This design was run with a modified .lib file in place of the original IHP SG13G2 PDK's. Gate delays, capacitances and power were changed (see the excerpt below), so these are not the results of the original IHP SG13G2. The PDK's .lef, .gds and wire RC files are unchanged.

**src/rtl/rfphoenix_mem_req_queue_pkg.sv**
```systemverilog
// -----------------------------------------------------------------------------
// rfphoenix_mem_req_queue_pkg
//   Shared types and sizing constants for the memory request queue.
//   MemoryArg_t : one request from the memory-issue stage to the memory unit.
//   NTHREADS    : number of hardware threads (rollback / bitmap width).
//   MEMQ_DEP    : default request queue depth used at the top level.
// -----------------------------------------------------------------------------
package rfphoenix_mem_req_queue_pkg;

   localparam int unsigned NTHREADS = 4;
   localparam int unsigned THREAD_W = 2;
   localparam int unsigned NTARGETS = 128;
   localparam int unsigned MEMQ_DEP = 16;

   typedef enum logic [1:0] {
      MemLoad  = 2'd0,
      MemStore = 2'd1,
      MemAmo   = 2'd2,
      MemFence = 2'd3
   } mem_op_e;

   typedef struct packed {
      logic [THREAD_W-1:0] thread;
      logic [6:0]          tgt;
      mem_op_e             op;
      logic [31:0]         addr;
      logic [31:0]         data;
   } MemoryArg_t;

   // True when the flush vector hits the given thread.
   function automatic logic thread_flushed(input logic [NTHREADS-1:0] rb,
                                           input logic [THREAD_W-1:0] thr);
      return rb[thr];
   endfunction

endpackage

```
**src/rtl/rfphoenix_mem_req_queue.sv**
```systemverilog
// -----------------------------------------------------------------------------
// rfphoenix_mem_req_queue
//   In-order request queue between the memory-issue stage and the memory unit.
//   Requests are stored in a circular buffer and presented one at a time from
//   a registered output stage using a valid/ack handshake. A per-thread
//   rollback strobe invalidates that thread's queued requests in place; stale
//   slots are skipped when they reach the head.
//
// Ports
//   clk, rst          clock, asynchronous active-high reset
//   wr, di            push request (dropped when full)
//   full, empty, cnt  storage status (cnt excludes the output register)
//   req_v, req_o      registered head request toward the memory unit
//   req_ack           memory unit accepts req_o this cycle
//   rollback          per-thread flush strobe
//   pending_bitmaps   [thread][tgt] set while a request is queued or unsent
// -----------------------------------------------------------------------------
module rfphoenix_mem_req_queue
   import rfphoenix_mem_req_queue_pkg::*;
#(
   parameter int unsigned DEP = MEMQ_DEP
) (
   input  logic                                clk,
   input  logic                                rst,
   input  logic                                wr,
   input  MemoryArg_t                          di,
   output logic                                full,
   output logic                                empty,
   output logic [$clog2(DEP):0]                cnt,
   output logic                                req_v,
   output MemoryArg_t                          req_o,
   input  logic                                req_ack,
   input  logic [NTHREADS-1:0]                 rollback,
   output logic [NTHREADS-1:0][NTARGETS-1:0]   pending_bitmaps
);

   localparam int unsigned AW = $clog2(DEP);
   localparam int unsigned CW = AW + 1;

   logic [AW-1:0]                        wptr_q, wptr_d;
   logic [AW-1:0]                        rptr_q, rptr_d;
   logic [CW-1:0]                        count_q, count_d;
   logic [DEP-1:0]                       vld_q, vld_d;
   logic                                 req_v_q, req_v_d;
   MemoryArg_t                           req_o_q, req_o_d;
   logic [NTHREADS-1:0][NTARGETS-1:0]    bm_q, bm_d;

   // Payload storage is not reset; vld_q alone decides whether a slot is live.
   MemoryArg_t                           mem_q [DEP];

   logic       push;
   logic       xfer;
   logic       load;
   logic       push_ok;
   logic       head_ok;
   MemoryArg_t head;

   // Status decodes straight from flops.
   assign full            = (count_q == CW'(DEP));
   assign empty           = (count_q == '0) && !req_v_q;
   assign cnt             = count_q;
   assign req_v           = req_v_q;
   assign req_o           = req_o_q;
   assign pending_bitmaps = bm_q;

   assign head    = mem_q[rptr_q];
   assign push    = wr && !full;
   assign xfer    = req_v_q && req_ack;
   // Output register is free when empty or being accepted this cycle.
   assign load    = (!req_v_q || req_ack) && (count_q != '0);
   assign push_ok = !thread_flushed(rollback, di.thread);
   assign head_ok = vld_q[rptr_q] && !thread_flushed(rollback, head.thread);

   // Pointers and occupancy.
   always_comb begin
      wptr_d  = wptr_q;
      rptr_d  = rptr_q;
      count_d = count_q;
      if (push) begin
         wptr_d = wptr_q + AW'(1);
      end
      if (load) begin
         rptr_d = rptr_q + AW'(1);
      end
      if (push && !load) begin
         count_d = count_q + CW'(1);
      end else if (load && !push) begin
         count_d = count_q - CW'(1);
      end
   end

   // Slot valid bits. Push and load never address the same slot: a push needs
   // count<DEP and a load needs count>0, so wptr==rptr cannot hold for both.
   always_comb begin
      vld_d = vld_q;
      for (int i = 0; i < int'(DEP); i++) begin
         if (thread_flushed(rollback, mem_q[i].thread)) begin
            vld_d[i] = 1'b0;
         end
      end
      if (load) begin
         vld_d[rptr_q] = 1'b0;
      end
      if (push) begin
         vld_d[wptr_q] = push_ok;
      end
   end

   // Output register. A completing transfer is never undone by rollback; the
   // load branch covers transfer-with-refill, the xfer branch transfer-to-idle.
   always_comb begin
      req_v_d = req_v_q;
      req_o_d = req_o_q;
      if (load) begin
         req_v_d = head_ok;
         if (vld_q[rptr_q]) begin
            req_o_d = head;
         end
      end else if (xfer) begin
         req_v_d = 1'b0;
      end else if (req_v_q && thread_flushed(rollback, req_o_q.thread)) begin
         req_v_d = 1'b0;
      end
   end

   // Pending bitmaps: clear on transfer, set on push (set wins), rollback last.
   always_comb begin
      bm_d = bm_q;
      if (xfer) begin
         bm_d[req_o_q.thread][req_o_q.tgt] = 1'b0;
      end
      if (push && push_ok) begin
         bm_d[di.thread][di.tgt] = 1'b1;
      end
      for (int t = 0; t < int'(NTHREADS); t++) begin
         if (rollback[t]) begin
            bm_d[t] = '0;
         end
      end
   end

   always_ff @(posedge clk or posedge rst) begin
      if (rst) begin
         wptr_q  <= '0;
         rptr_q  <= '0;
         count_q <= '0;
         vld_q   <= '0;
         req_v_q <= 1'b0;
         req_o_q <= '0;
         bm_q    <= '0;
      end else begin
         wptr_q  <= wptr_d;
         rptr_q  <= rptr_d;
         count_q <= count_d;
         vld_q   <= vld_d;
         req_v_q <= req_v_d;
         req_o_q <= req_o_d;
         bm_q    <= bm_d;
      end
   end

   // Distributed-RAM style write port.
   always_ff @(posedge clk) begin
      if (push) begin
         mem_q[wptr_q] <= di;
      end
   end

endmodule
```
**config.mk**
```make
export PLATFORM = ihp-sg13g2
export DESIGN_NAME = rfphoenix_mem_req_queue
export DESIGN_NICKNAME = d
export VERILOG_FILES = /design/src/rtl/rfphoenix_mem_req_queue_pkg.sv /design/src/rtl/rfphoenix_mem_req_queue.sv
export SDC_FILE = /design/constraint.sdc
export NUM_CORES = 2
export LEC_CHECK = 0
export ABC_AREA = 1
export BUFFER_PORTS_ARGS = -buffer_cell sg13g2_buf_2
export CAP_MARGIN = 20
export CORE_MARGIN = 24
export CORE_UTILIZATION = 65
export CTS_BUF_LIST = sg13g2_buf_2
export DETAILED_ROUTE_END_ITERATION = 10
export LIB_FILES = /design/modified/sg13g2_stdcell_typ_1p20V_25C.lib
export PLACE_DENSITY = 0.89
export SLEW_MARGIN = 40
export SYNTH_ARGS = -nofsm -noshare
export SYNTH_HDL_FRONTEND = slang
export SYNTH_SLANG_ARGS = --single-unit
export TNS_END_PERCENT = 30
```
**constraint.sdc**
```tcl
create_clock -name clk -period 19.4 [get_ports clk]
set_input_delay 0.97 -clock clk [delete_from_list [all_inputs] [get_ports clk]]
set_output_delay 0.97 -clock clk [all_outputs]
set_load 0.005 [all_outputs]
```
**ihp-sg13g2_excerpts/config.mk**
```make
# Some lines of ihp-sg13g2/config.mk
# The design's config.mk overrides what is set with ?=.
export DONT_USE_CELLS += \
sg13g2_lgcp_1 \
sg13g2_sighold \
sg13g2_slgcp_1 \
sg13g2_dfrbp_2
export IO_PLACER_V ?= Metal2
export IO_PLACER_H ?= Metal3
export MIN_ROUTING_LAYER    ?= Metal2
export MAX_ROUTING_LAYER    ?= Metal5
```
**ihp-sg13g2_excerpts/tech.lef**
```lef
# Some lines of ihp-sg13g2/lef/sg13g2_tech.lef
LAYER Metal2
  TYPE ROUTING ;
  DIRECTION VERTICAL ;
  PITCH 0.48 ;
  WIDTH 0.20 ;
END Metal2
LAYER Metal3
  TYPE ROUTING ;
  DIRECTION HORIZONTAL ;
  PITCH 0.42 ;
  WIDTH 0.20 ;
END Metal3
LAYER Metal4
  TYPE ROUTING ;
  DIRECTION VERTICAL ;
  PITCH 0.48 ;
  WIDTH 0.20 ;
END Metal4
LAYER Metal5
  TYPE ROUTING ;
  DIRECTION HORIZONTAL ;
  PITCH 0.42 ;
  WIDTH 0.20 ;
END Metal5
# Some lines of ihp-sg13g2/lef/sg13g2_stdcell.lef
SITE CoreSite
  CLASS CORE ;
  SIZE 0.48 BY 3.78 ;
END CoreSite
```
**ihp-sg13g2_excerpts/setRC.tcl**
```tcl
# Some lines of ihp-sg13g2/setRC.tcl
# kohm/um and pF/um, for estimates until the routed wires are extracted.
set_layer_rc -layer Metal2 -resistance 2.53519E-03 -capacitance 1.69121E-04
set_layer_rc -layer Metal3 -resistance 1.54329E-03 -capacitance 1.82832E-04
set_layer_rc -layer Metal4 -resistance 6.31424E-04 -capacitance 1.66454E-04
set_layer_rc -layer Metal5 -resistance 6.84051E-04 -capacitance 8.57431E-05
set_wire_rc -signal -resistance 2.07259E-03 -capacitance 1.73072E-04
set_wire_rc -clock -resistance 2.48603E-03 -capacitance 1.44812E-04
```
**ihp-sg13g2_excerpts/modified/cells.lib**
```liberty
/* modified .lib: these are not the original PDK's values */
/* Excerpt of the modified library that the flow read. Cells: for some kinds of gate, the type with
   the most total area after synthesis. It also covers part of the worst setup path after layout.
   Some of that path's arcs have their delay table, with only the index points near the path's slews
   and loads. Where several tables fit an arc's edges, the slowest sets its delay; tables that set
   no delay on this path are left out. The other tables are samples, cut to their first index
   points. Everything else is left out. */
/* /design/modified/sg13g2_stdcell_typ_1p20V_25C.lib (modified) */
library (sg13g2_stdcell_typ_1p20V_25C) {
  delay_model : table_lookup;
  capacitive_load_unit (1,pf);
  leakage_power_unit : "1pW";
  time_unit : "1ns";
  voltage_unit : "1V";
  nom_voltage : 1.2;
  power_lut_template (POWER_7x7ds1) {
    variable_1 : input_transition_time;
    variable_2 : total_output_net_capacitance;
  }
  lu_table_template (TIMING_DELAY_7x7ds1) {
    variable_1 : input_net_transition;
    variable_2 : total_output_net_capacitance;
  }
  power_lut_template (passive_POWER_7x1ds1) {
    variable_1 : input_transition_time;
  }
  cell (sg13g2_a21oi_1) {
    area : 9.072;
    cell_leakage_power : 100.74;
    pin (Y) {
      direction : "output";
      function : "!((A1*A2)+B1)";
      internal_power () {
        related_pin : "B1";
        rise_power (POWER_7x7ds1) {
          index_1 ("0.0186, 0.0966, 0.174");
          index_2 ("0.001, 0.0234, 0.039");
          values ( \
            "0.00196225, 0.00235377, 0.00231765", \
            "0.00191024, 0.00213601, 0.00217803", \
            "0.00204499, 0.00206903, 0.00212109" \
          );
        }
      }
    }
    pin (A1) {
      direction : "input";
      capacitance : 0.00400851;
    }
    pin (A2) {
      direction : "input";
      capacitance : 0.00405582;
    }
    pin (B1) {
      direction : "input";
      capacitance : 0.00382813;
    }
  }
  cell (sg13g2_a21oi_2) {
    area : 14.5152;
    pin (Y) {
      direction : "output";
      function : "!((A1*A2)+B1)";
      timing () {
        related_pin : "B1";
        timing_sense : negative_unate;
        timing_type : combinational;
        when : "(A1 * !A2)";
        cell_rise (TIMING_DELAY_7x7ds1) {
          index_1 ("0.0186, 0.0966, 0.174");
          index_2 ("0.001, 0.0468, 0.078");
          values ( \
            "0.0192956, 0.085055, 0.128511", \
            "0.0317061, 0.101968, 0.145536", \
            "0.0389611, 0.118241, 0.162315" \
          );
        }
      }
    }
    pin (A1) {
      direction : "input";
      capacitance : 0.00773134;
    }
    pin (A2) {
      direction : "input";
      capacitance : 0.00808677;
    }
    pin (B1) {
      direction : "input";
      capacitance : 0.00750135;
    }
  }
  cell (sg13g2_and2_1) {
    area : 9.072;
    cell_leakage_power : 97.7031;
    pin (X) {
      direction : "output";
      function : "(A*B)";
      timing () {
        related_pin : "A";
        timing_sense : positive_unate;
        timing_type : combinational;
        cell_rise (TIMING_DELAY_7x7ds1) {
          index_1 ("0.0186, 0.0966");
          index_2 ("0.001, 0.0234, 0.039");
          values ( \
            "0.0623196, 0.126977, 0.168058", \
            "0.092578, 0.15815, 0.19916" \
          );
        }
      }
    }
    pin (A) {
      direction : "input";
      capacitance : 0.00363586;
    }
    pin (B) {
      direction : "input";
      capacitance : 0.00362665;
    }
  }
  cell (sg13g2_buf_1) {
    area : 7.2576;
    pin (X) {
      direction : "output";
      function : "A";
      timing () {
        related_pin : "A";
        timing_sense : positive_unate;
        timing_type : combinational;
        cell_rise (TIMING_DELAY_7x7ds1) {
          index_1 ("0.0186, 0.0966, 0.174, 0.3294, 0.6408");
          index_2 ("0.0234, 0.039, 0.0648, 0.108");
          values ( \
            "0.0553512, 0.0762677, 0.110793, 0.168465", \
            "0.0716294, 0.09258, 0.127051, 0.184812", \
            "0.0819739, 0.102885, 0.137414, 0.195097", \
            "0.0972979, 0.118169, 0.152543, 0.210158", \
            "0.119524, 0.140216, 0.174546, 0.231947" \
          );
        }
      }
    }
    pin (A) {
      direction : "input";
      capacitance : 0.00323665;
    }
  }
  cell (sg13g2_buf_8) {
    area : 23.5872;
    cell_leakage_power : 360.199;
    pin (X) {
      direction : "output";
      function : "A";
    }
    pin (A) {
      direction : "input";
      capacitance : 0.0122491;
    }
  }
  cell (sg13g2_dfrbpq_1) {
    area : 48.9888;
    cell_leakage_power : 357.361;
    pin (Q) {
      direction : "output";
      function : "IQ";
      timing () {
        related_pin : "CLK";
        timing_sense : non_unate;
        timing_type : rising_edge;
        cell_rise (TIMING_DELAY_7x7ds1) {
          index_1 ("0.0186, 0.0966, 0.174");
          index_2 ("0.001, 0.0234, 0.039");
          values ( \
            "0.0922241, 0.130718, 0.156274", \
            "0.114391, 0.153224, 0.178849", \
            "0.129536, 0.168297, 0.193916" \
          );
        }
      }
    }
    pin (CLK) {
      direction : "input";
      capacitance : 0.00393295;
      internal_power () {
        rise_power (passive_POWER_7x1ds1) {
          index_1 ("0.0186, 0.0966");
          values ( \
            "0.0086165, 0.00831519" \
          );
        }
      }
    }
    pin (D) {
      direction : "input";
      capacitance : 0.00201586;
    }
    pin (RESET_B) {
      direction : "input";
      capacitance : 0.00722306;
    }
    ff (IQ,IQN) {
      clear : "RESET_B'";
      clocked_on : "CLK";
      next_state : "D";
    }
  }
  cell (sg13g2_inv_1) {
    area : 5.4432;
    cell_leakage_power : 32.1316;
    pin (Y) {
      direction : "output";
      function : "!(A)";
      timing () {
        related_pin : "A";
        timing_sense : negative_unate;
        timing_type : combinational;
        cell_fall (TIMING_DELAY_7x7ds1) {
          index_1 ("0.0186, 0.0966");
          index_2 ("0.001, 0.0234, 0.039");
          values ( \
            "0.0139187, 0.0505037, 0.0746256", \
            "0.0277789, 0.082495, 0.108837" \
          );
        }
      }
    }
    pin (A) {
      direction : "input";
      capacitance : 0.00412913;
    }
  }
  cell (sg13g2_nand2_1) {
    area : 7.2576;
    cell_leakage_power : 51.9972;
    pin (Y) {
      direction : "output";
      function : "!(A*B)";
    }
    pin (A) {
      direction : "input";
      capacitance : 0.00285707;
    }
    pin (B) {
      direction : "input";
      capacitance : 0.00294834;
    }
  }
  cell (sg13g2_nand3_1) {
    area : 9.072;
    pin (Y) {
      direction : "output";
      function : "!(A*B*C)";
      timing () {
        related_pin : "A";
        timing_sense : negative_unate;
        timing_type : combinational;
        cell_fall (TIMING_DELAY_7x7ds1) {
          index_1 ("0.0186, 0.0966, 0.174, 0.3294");
          index_2 ("0.001, 0.0234, 0.039");
          values ( \
            "0.0382188, 0.156811, 0.237776", \
            "0.0603959, 0.18886, 0.270286", \
            "0.0745009, 0.219526, 0.302563", \
            "0.094087, 0.27075, 0.362028" \
          );
        }
      }
    }
    pin (A) {
      direction : "input";
      capacitance : 0.00285097;
    }
    pin (B) {
      direction : "input";
      capacitance : 0.0029794;
    }
    pin (C) {
      direction : "input";
      capacitance : 0.00294938;
    }
  }
  cell (sg13g2_nor2_1) {
    area : 7.2576;
    cell_leakage_power : 82.0943;
    pin (Y) {
      direction : "output";
      function : "!(A+B)";
      timing () {
        related_pin : "B";
        timing_sense : negative_unate;
        timing_type : combinational;
        cell_fall (TIMING_DELAY_7x7ds1) {
          index_1 ("0.0186, 0.0966, 0.174");
          index_2 ("0.001, 0.0234, 0.039");
          values ( \
            "0.0153571, 0.0516184, 0.0757477", \
            "0.0302375, 0.0838467, 0.110034", \
            "0.0381805, 0.10791, 0.138732" \
          );
        }
      }
      internal_power () {
        related_pin : "B";
        rise_power (POWER_7x7ds1) {
          index_1 ("0.0186, 0.0966, 0.174");
          index_2 ("0.001, 0.0234, 0.039");
          values ( \
            "0.00118087, 0.00140174, 0.00140306", \
            "0.00113677, 0.00126783, 0.00128661", \
            "0.00121823, 0.00125614, 0.0012662" \
          );
        }
      }
    }
    pin (A) {
      direction : "input";
      capacitance : 0.00395288;
    }
    pin (B) {
      direction : "input";
      capacitance : 0.00379478;
    }
  }
  cell (sg13g2_nor3_1) {
    area : 9.072;
    pin (Y) {
      direction : "output";
      function : "!(A+B+C)";
      timing () {
        related_pin : "C";
        timing_sense : negative_unate;
        timing_type : combinational;
        cell_rise (TIMING_DELAY_7x7ds1) {
          index_1 ("0.174, 0.3294");
          index_2 ("0.039, 0.0648");
          values ( \
            "0.316739, 0.475221", \
            "0.361696, 0.520282" \
          );
        }
      }
    }
    pin (A) {
      direction : "input";
      capacitance : 0.00391427;
    }
    pin (B) {
      direction : "input";
      capacitance : 0.00392894;
    }
    pin (C) {
      direction : "input";
      capacitance : 0.00376839;
    }
  }
  cell (sg13g2_o21ai_1) {
    area : 9.072;
    cell_leakage_power : 59.5208;
    pin (Y) {
      direction : "output";
      function : "!((A1+A2)*B1)";
      timing () {
        related_pin : "A1";
        timing_sense : negative_unate;
        timing_type : combinational;
        cell_rise (TIMING_DELAY_7x7ds1) {
          index_1 ("0.0186, 0.0966");
          index_2 ("0.001, 0.0234, 0.039");
          values ( \
            "0.0534732, 0.178902, 0.264787", \
            "0.0762786, 0.204826, 0.290938" \
          );
        }
      }
    }
    pin (A1) {
      direction : "input";
      capacitance : 0.00465274;
    }
    pin (A2) {
      direction : "input";
      capacitance : 0.00461003;
    }
    pin (B1) {
      direction : "input";
      capacitance : 0.00442929;
    }
  }
  cell (sg13g2_tiehi) {
    area : 7.2576;
    cell_leakage_power : 55.7435;
    pin (L_HI) {
      direction : "output";
      function : "1";
    }
  }
  cell (sg13g2_xnor2_1) {
    area : 14.5152;
    cell_leakage_power : 118.808;
    pin (Y) {
      direction : "output";
      function : "!(A^B)";
      timing () {
        related_pin : "A";
        timing_sense : non_unate;
        timing_type : combinational;
        cell_rise (TIMING_DELAY_7x7ds1) {
          index_1 ("0.0186, 0.0966");
          index_2 ("0.001, 0.0234");
          values ( \
            "0.0435169, 0.149132", \
            "0.0655502, 0.174866" \
          );
        }
      }
    }
    pin (A) {
      direction : "input";
      capacitance : 0.00652128;
    }
    pin (B) {
      direction : "input";
      capacitance : 0.00590244;
    }
  }
}
```
The following results are with the modified .lib, not the original.
After elaboration in Yosys (flattened, before gate mapping):

Memory sizes are Yosys's and may differ from the RTL's.
Index checks and enable logic that the tools add are counted.

* reductions and logical operators: 27
* add/subtract/negate cells: 4
* shift operators: 0
* equal/unequal tests: 1
* div/mod/pow operators: 0
* magnitude comparators: 29
* multiplexer cells: 84
* bitwise logic cells: 5
* multiply operators: 0

Operators by type and width (count)
* $mux 512: 2
* $mux 128: 6
* $and 512x512->512: 1
* $demux 128 s2: 2
* $not 512->512: 1
* $or 512x512->512: 1
* $lt 2x3->1 const B: 19
* $mux 1: 45
* $bmux 1 s2: 19
* $mux 16: 2
* $and 16x16->16: 1
* $bwmux 16: 1
* $lt 7x8->1 const B: 2
* $not 16->16: 1
* $logic_and 1x1->1: 15
* $demux 1 s7: 2
* $ge 7x1->1 const B: 2
* $lt 4x5->1 const B: 2
* $mux 5: 2
* $add 4x1->4 const B: 2
* $demux 1 s4: 2
* $ge 4x1->1 const B: 2
* $logic_not 1->1: 6
* $add 5x1->5 const B: 1
* other kinds (10): 11

* bits in writable memories: 1200
* input port bits: 83
* bits in read-only memories: 0
* bits in latches: 0
* memories kept: 1
* register bits after elaboration: 617
* logic and storage cells: 165

Memory list
* mem_q: depth 16, width 75, rd ports 17, clocked after memory_dff 0, write ports 1, RTL line rfphoenix_mem_req_queue.sv:49 `MemoryArg_t mem_q [DEP];`

Depth between registers and ports, before layout:

* depth in word-level cells: 12
* gate-level depth with buffers: 13
* gate-level depth less buffers: 10

Worst setup path before layout:

No wires, ideal clock.

* path type: in2reg
* start point: input port di[74] (netlist name)
* end point: register bm_q (netlist bit pending_bitmaps[107])
* path slack: 17.874 ns
* setup time: 0.069 ns
* arrival: 1.457 ns
* required time: 19.331 ns
* cell stages on the path: 11
* path through: buf_2 inv_4 nor2_1 a22oi_1 nand3_1 buf_2 nor2b_2 buf_4 buf_8 nand2_1 a21oi_1

RTL lines
* start, declared: RTL line rfphoenix_mem_req_queue.sv:26 `input MemoryArg_t di,`
* end signal, assigned: RTL line rfphoenix_mem_req_queue.sv:158 `bm_q <= bm_d;`
* end, declared: RTL line rfphoenix_mem_req_queue.sv:46 `logic [NTHREADS-1:0][NTARGETS-1:0] bm_q, bm_d;`

Final worst setup path:

* start point: input port wr
* end point: memory mem_q[3][46] (netlist name)

* word-level cells in the longest chain between the ends: 3

Ends and longest elaborated chain
* start, declared: RTL line rfphoenix_mem_req_queue.sv:25 `input logic wr,`
* $logic_and 1x1->1: RTL line rfphoenix_mem_req_queue.sv:67 `assign push = wr && !full;`
* $mux 1: RTL line rfphoenix_mem_req_queue.sv:164 `if (push) begin`
* $mux 1 (not written as such): RTL line rfphoenix_mem_req_queue.sv:165 `mem_q[wptr_q] <= di;`
* end, declared: RTL line rfphoenix_mem_req_queue.sv:49

Every way passes these cells.

Cells and area after synthesis, for the excerpt's cell types:

Instances and area
* dfrbpq_1: count 1817, area 89012.6 um^2
* a21oi_1: count 2140, area 19414.1 um^2
* nor2_1: count 1476, area 10712.2 um^2
* o21ai_1: count 535, area 4853.5 um^2
* nand2_1: count 605, area 4390.8 um^2
* buf_8: count 110, area 2594.6 um^2
* buf_1: count 280, area 2032.1 um^2
* inv_1: count 122, area 664.1 um^2
* nand3_1: count 27, area 244.9 um^2
* nor3_1: count 17, area 154.2 um^2
* xnor2_1: count 9, area 130.6 um^2
* and2_1: count 7, area 63.5 um^2
* a21oi_2: count 3, area 43.5 um^2
* tiehi: count 1, area 7.3 um^2
* types not in the excerpt (17): count 1263, area 13945.9 um^2
* all cells: count 8412, area 148264.1 um^2

Slew, load and delay along the final worst setup path:

Loads are pin plus wire capacitance. Wire resistance can move a delay away from a plain table lookup.

* path type: in2reg
* arrival at the input port: 0.9700 ns

Arcs
* buf_2: timing arc A to X, edges rise to rise, input wire delay 0.0001 ns, input slew 0.0002 ns, load capacitance 0.0142 pF, cell delay 0.0322 ns, output arrival 1.0023 ns
* inv_1: timing arc A to Y, edges rise to fall, input wire delay 0.0003 ns, input slew 0.0186 ns, load capacitance 0.0121 pF, cell delay 0.0319 ns, output arrival 1.0346 ns
* a21oi_2: timing arc B1 to Y, edges fall to rise, input wire delay 0.0002 ns, input slew 0.0293 ns, load capacitance 0.0479 pF, cell delay 0.0884 ns, output arrival 1.1231 ns
* nand3_1: timing arc A to Y, edges rise to fall, input wire delay 0.0013 ns, input slew 0.1040 ns, load capacitance 0.0360 pF, cell delay 0.2575 ns, output arrival 1.3819 ns
* nor3_1: timing arc C to Y, edges fall to rise, input wire delay 0.0006 ns, input slew 0.2707 ns, load capacitance 0.0408 pF, cell delay 0.3556 ns, output arrival 1.7382 ns
* buf_1: timing arc A to X, edges rise to rise, input wire delay 0.0005 ns, input slew 0.3753 ns, load capacitance 0.0403 pF, cell delay 0.1228 ns, output arrival 1.8615 ns
* buf_1: timing arc A to X, edges rise to rise, input wire delay 0.0006 ns, input slew 0.0820 ns, load capacitance 0.0476 pF, cell delay 0.1004 ns, output arrival 1.9625 ns
* buf_1: timing arc A to X, edges rise to rise, input wire delay 0.0012 ns, input slew 0.0954 ns, load capacitance 0.0437 pF, cell delay 0.0980 ns, output arrival 2.0616 ns
* buf_1: timing arc A to X, edges rise to rise, input wire delay 0.0010 ns, input slew 0.0878 ns, load capacitance 0.0526 pF, cell delay 0.1074 ns, output arrival 2.1701 ns
* buf_1: timing arc A to X, edges rise to rise, input wire delay 0.0028 ns, input slew 0.1052 ns, load capacitance 0.0484 pF, cell delay 0.1059 ns, output arrival 2.2788 ns
* buf_1: timing arc A to X, edges rise to rise, input wire delay 0.0007 ns, input slew 0.0968 ns, load capacitance 0.0461 pF, cell delay 0.1016 ns, output arrival 2.3812 ns
* buf_1: timing arc A to X, edges rise to rise, input wire delay 0.0010 ns, input slew 0.0925 ns, load capacitance 0.0453 pF, cell delay 0.0997 ns, output arrival 2.4820 ns
* nor2_1: timing arc B to Y, edges rise to fall, input wire delay 0.0005 ns, input slew 0.0909 ns, load capacitance 0.0057 pF, cell delay 0.0402 ns, output arrival 2.5226 ns
* a21oi_1: timing arc B1 to Y, edges fall to rise, input wire delay 0.0000 ns, input slew 0.0262 ns, load capacitance 0.0036 pF, cell delay 0.0302 ns, output arrival 2.5528 ns

* arrival: 2.5528 ns
* required time: 19.7293 ns
* path slack: 17.1765 ns

The following results are with the modified .lib, not the original.
==> qor.csv <==
metric,value,unit
PortBufs,677,
gr ovfl total,0,
number of global-route vias before repair,72210,
Final period util,11.46,%
vias,75190,
fmax,449.8,MHz
design area,167400,um2
Sink Count,1817,
layout cell share with drive strength beyond 1,11.25,%
Critical Path Fanout Max,8,
antenna violations before repair,2,
Layout Nets,11180,
failing checks,max-fanout violations,
well-tap cell count,0,
fillers,9311,
CP arrival,2.55,ns
max-fanout violation count,1,
htree depth,6,
Setup TNS Final,0,ns
CP max stage cell,nor3_1,
Core Rows,125,
placed cells,10650,
Post-Syn Area,148300,um2
dpl hpwl,291300,um
Post-CTS Setup Bufs,0,
CTS root buffer,buf_2,
routed vias/inst,6.663,
RSZ-0062 raised after global routing,false,
GRT Util Overall,16.65,%
leak pwr,3963,nW
DR pass1 iterations,5,
register area share after synthesis,60.04,%
Starting Density,65.71,%
CTS tree,done,
#FFs+latches synth,1817,
Wirelength per Cell,33.10,um
Routed Antenna Nets,0,
final hold violation count,0,
later-pin clock latency in the skew report,0.42,ns
largest net degree at the start of global routing,17,
Multi-input gate area,49030,um2
CP Cell Sequence,buf_2 -> inv_1 -> a21oi_2 -> nand3_1 -> nor3_1 -> buf_1 -> buf_1 -> buf_1 -> buf_1 -> buf_1 -> buf_1 -> buf_1 -> nor2_1 -> a21oi_1,
I/O Pins,678,
initial drt markers,6338,
VDD IR max,0.8450,mV
reg2reg setup slack,17.56,ns
power per standard cell area,59.65,nW/um2
"Req. time, crit path",19.73,ns
Total Power,9.987,mW
Startpoint Class,primary input,
CTS Buf Count,443,
Final Slew Violations,0,
max-capacitance violation count,0,
die width,525.6,um
DRC viols,0,
"delay-heaviest family, CP",buffers and inverters,
first-pass GRT wire length,554000,um
"Core Util, Final",74.19,%
"Min Clock Period, post-route",2.223,ns
clock-pin slew on the worst setup and hold paths,0.03,ns
post-route insts no fill,11290,
Worst Skew,0.02731,ns
Finish-stage setup viols,0,
post-cts resize count,0,
Worst-Margin Slew,0.6467,ns
CTS Hold Bufs,0,
Syn-to-layout area delta,12.90,%
"Warnings, synthesis",1,
worst setup path category,in -> reg,
delay of the slowest cell on the worst path,0.36,ns
"Avg Cell Area, Syn",17.63,um2
Synth cell types,31,
"Top cell by count, worst path",buf_1,
DIE HEIGHT,525.6,um
GP Congestion,0.6945,
Slew Limit Headroom,74.21,%
die area,276300,um2
placed cell areas,162200,um2
status,finished with violations,
min-delay worst type,reg -> reg,
crit path capture type,register,
sum of buffers and inverters on the critical path,9,
clk buf depth,4,
flip-flop and latch area,89010,um2
Core Footprint,225700,um2
Synth Instances,8412,
final wirelength,373500,um
## routing by layer
layer	wire length, um	global-route usage (%)	vias to the layer above
Metal5	4043	0.4078	-
Metal4	32340	1.513	263
Metal3	169100	27.13	4554
Metal2	168000	38.66	35530
Metal1	-	-	34850
## cells in the final DEF (no fill, tap or decap), types with 9 or more instances in the layout
cell / count
a21oi_1: 2140
dfrbpq_1: 1817
nor2_1: 1476
tiehi: 1200
buf_1: 1185
buf_2: 1142
a22oi_1: 613
nand2_1: 605
o21ai_1: 535
inv_1: 268
nand2_2: 76
nor4_1: 74
nand3_1: 27
inv_2: 24
nor3_1: 17
a221oi_1: 16
nor2_2: 11
xnor2_1: 9
## report_power, final
part           internal (mW)  total, mW  switching [mW]
clock network          0.299       1.45            1.15
logic                  0.618       2.56            1.94
registers               5.37       5.98           0.608
total                   6.29       9.99            3.70
## registers in the layout, summed over array words and instances, names as in the netlist
name	count
rptr_q	4
mem_q	1200
vld_q	16
wptr_q	4
pending_bitmaps	512
cnt	5
req_v	1
req_o	75
## stage by stage
step,worst slack [ns],hold WS [ns]
final,17.18,0.1829
after global routing,17.15,0.1895
after CTS,17.28,0.1846
after detailed placement,16.84,0.1773
after global placement,16.89,0.1761
after floorplan,8.696,0.1717
## worst reg2reg max path, delay by kind of cell (launching register included)
kind                   cells  stage delay (ns)
buffers and inverters      7             0.74
AND/OR/NAND/NOR            5             0.76
flip-flops                 1             0.15
AO/OA/AOI/OAI              2             0.12
## worst paths after layout
| kind | from | end | cells after the start |
|---|---|---|---|
| max in group asynchronous | rst | pending_bitmaps[129] | 11 |
| hold reg to reg | req_o[45] | req_o[45] | 2 |
| hold / removal | req_o[45] | req_o[45] | 2 |
| min in group asynchronous | rst | req_o[61] | 3 |
| setup reg to reg | cnt[0] | mem_q[3][46] | 14 |
| setup / recovery | wr | mem_q[3][46] | 14 |
## final cells by class
cell class / instances / share of cell area, %
flip-flops and latches: 1817 / 53.17
multi-input cells: 5642 / 29.29
repair buffers: 1862 / 8.805
tie cells: 1200 / 5.202
clock buffers: 465 / 2.520
clock inverters: 167 / 0.5700
inverters: 131 / 0.4443
diodes: 1 / 0.003251
## logic make-up (layout without fill, tap and decap cells)
logic type,Yosys count,in the layout,share of synthesized area [%]
AOI/OAI and AO/OA,3313,3313,21.09
xor gates and xnor gates,9,9,0.08811
buffers and inverters,952,2625,6.902
DFF,1817,1817,60.04
other,1,1201,0.004895
and+or+nand+nor,2320,2320,11.88
## cell usage after synthesis
cell	n	area share, %
a21oi_1	2140	13
dfrbpq_1	1817	60
nor2_1	1476	7.2
a22oi_1	613	4.5
nand2_1	605	3.0
o21ai_1	535	3.3
buf_1	280	1.4
buf_2	256	1.6
buf_4	175	1.7
inv_1	122	0.45
buf_8	110	1.7
nand2_2	76	0.56
nor4_1	74	0.54
nand3_1	27	0.17
nor3_1	17	0.10
a221oi_1	16	0.16
nor2_2	11	0.081
xnor2_1	9	0.088
and2_1	7	0.043
nand2b_1	7	0.043
nand4_1	7	0.051
a21o_1	6	0.051
inv_2	5	0.024
nor2b_1	5	0.031
nor2b_2	5	0.043
inv_4	4	0.029
a21oi_2	3	0.029
and3_1	1	0.0086
nand2b_2	1	0.0098
nor3_2	1	0.011
tiehi	1	0.0049
Note: power is estimated with default switching activity, not from simulation.
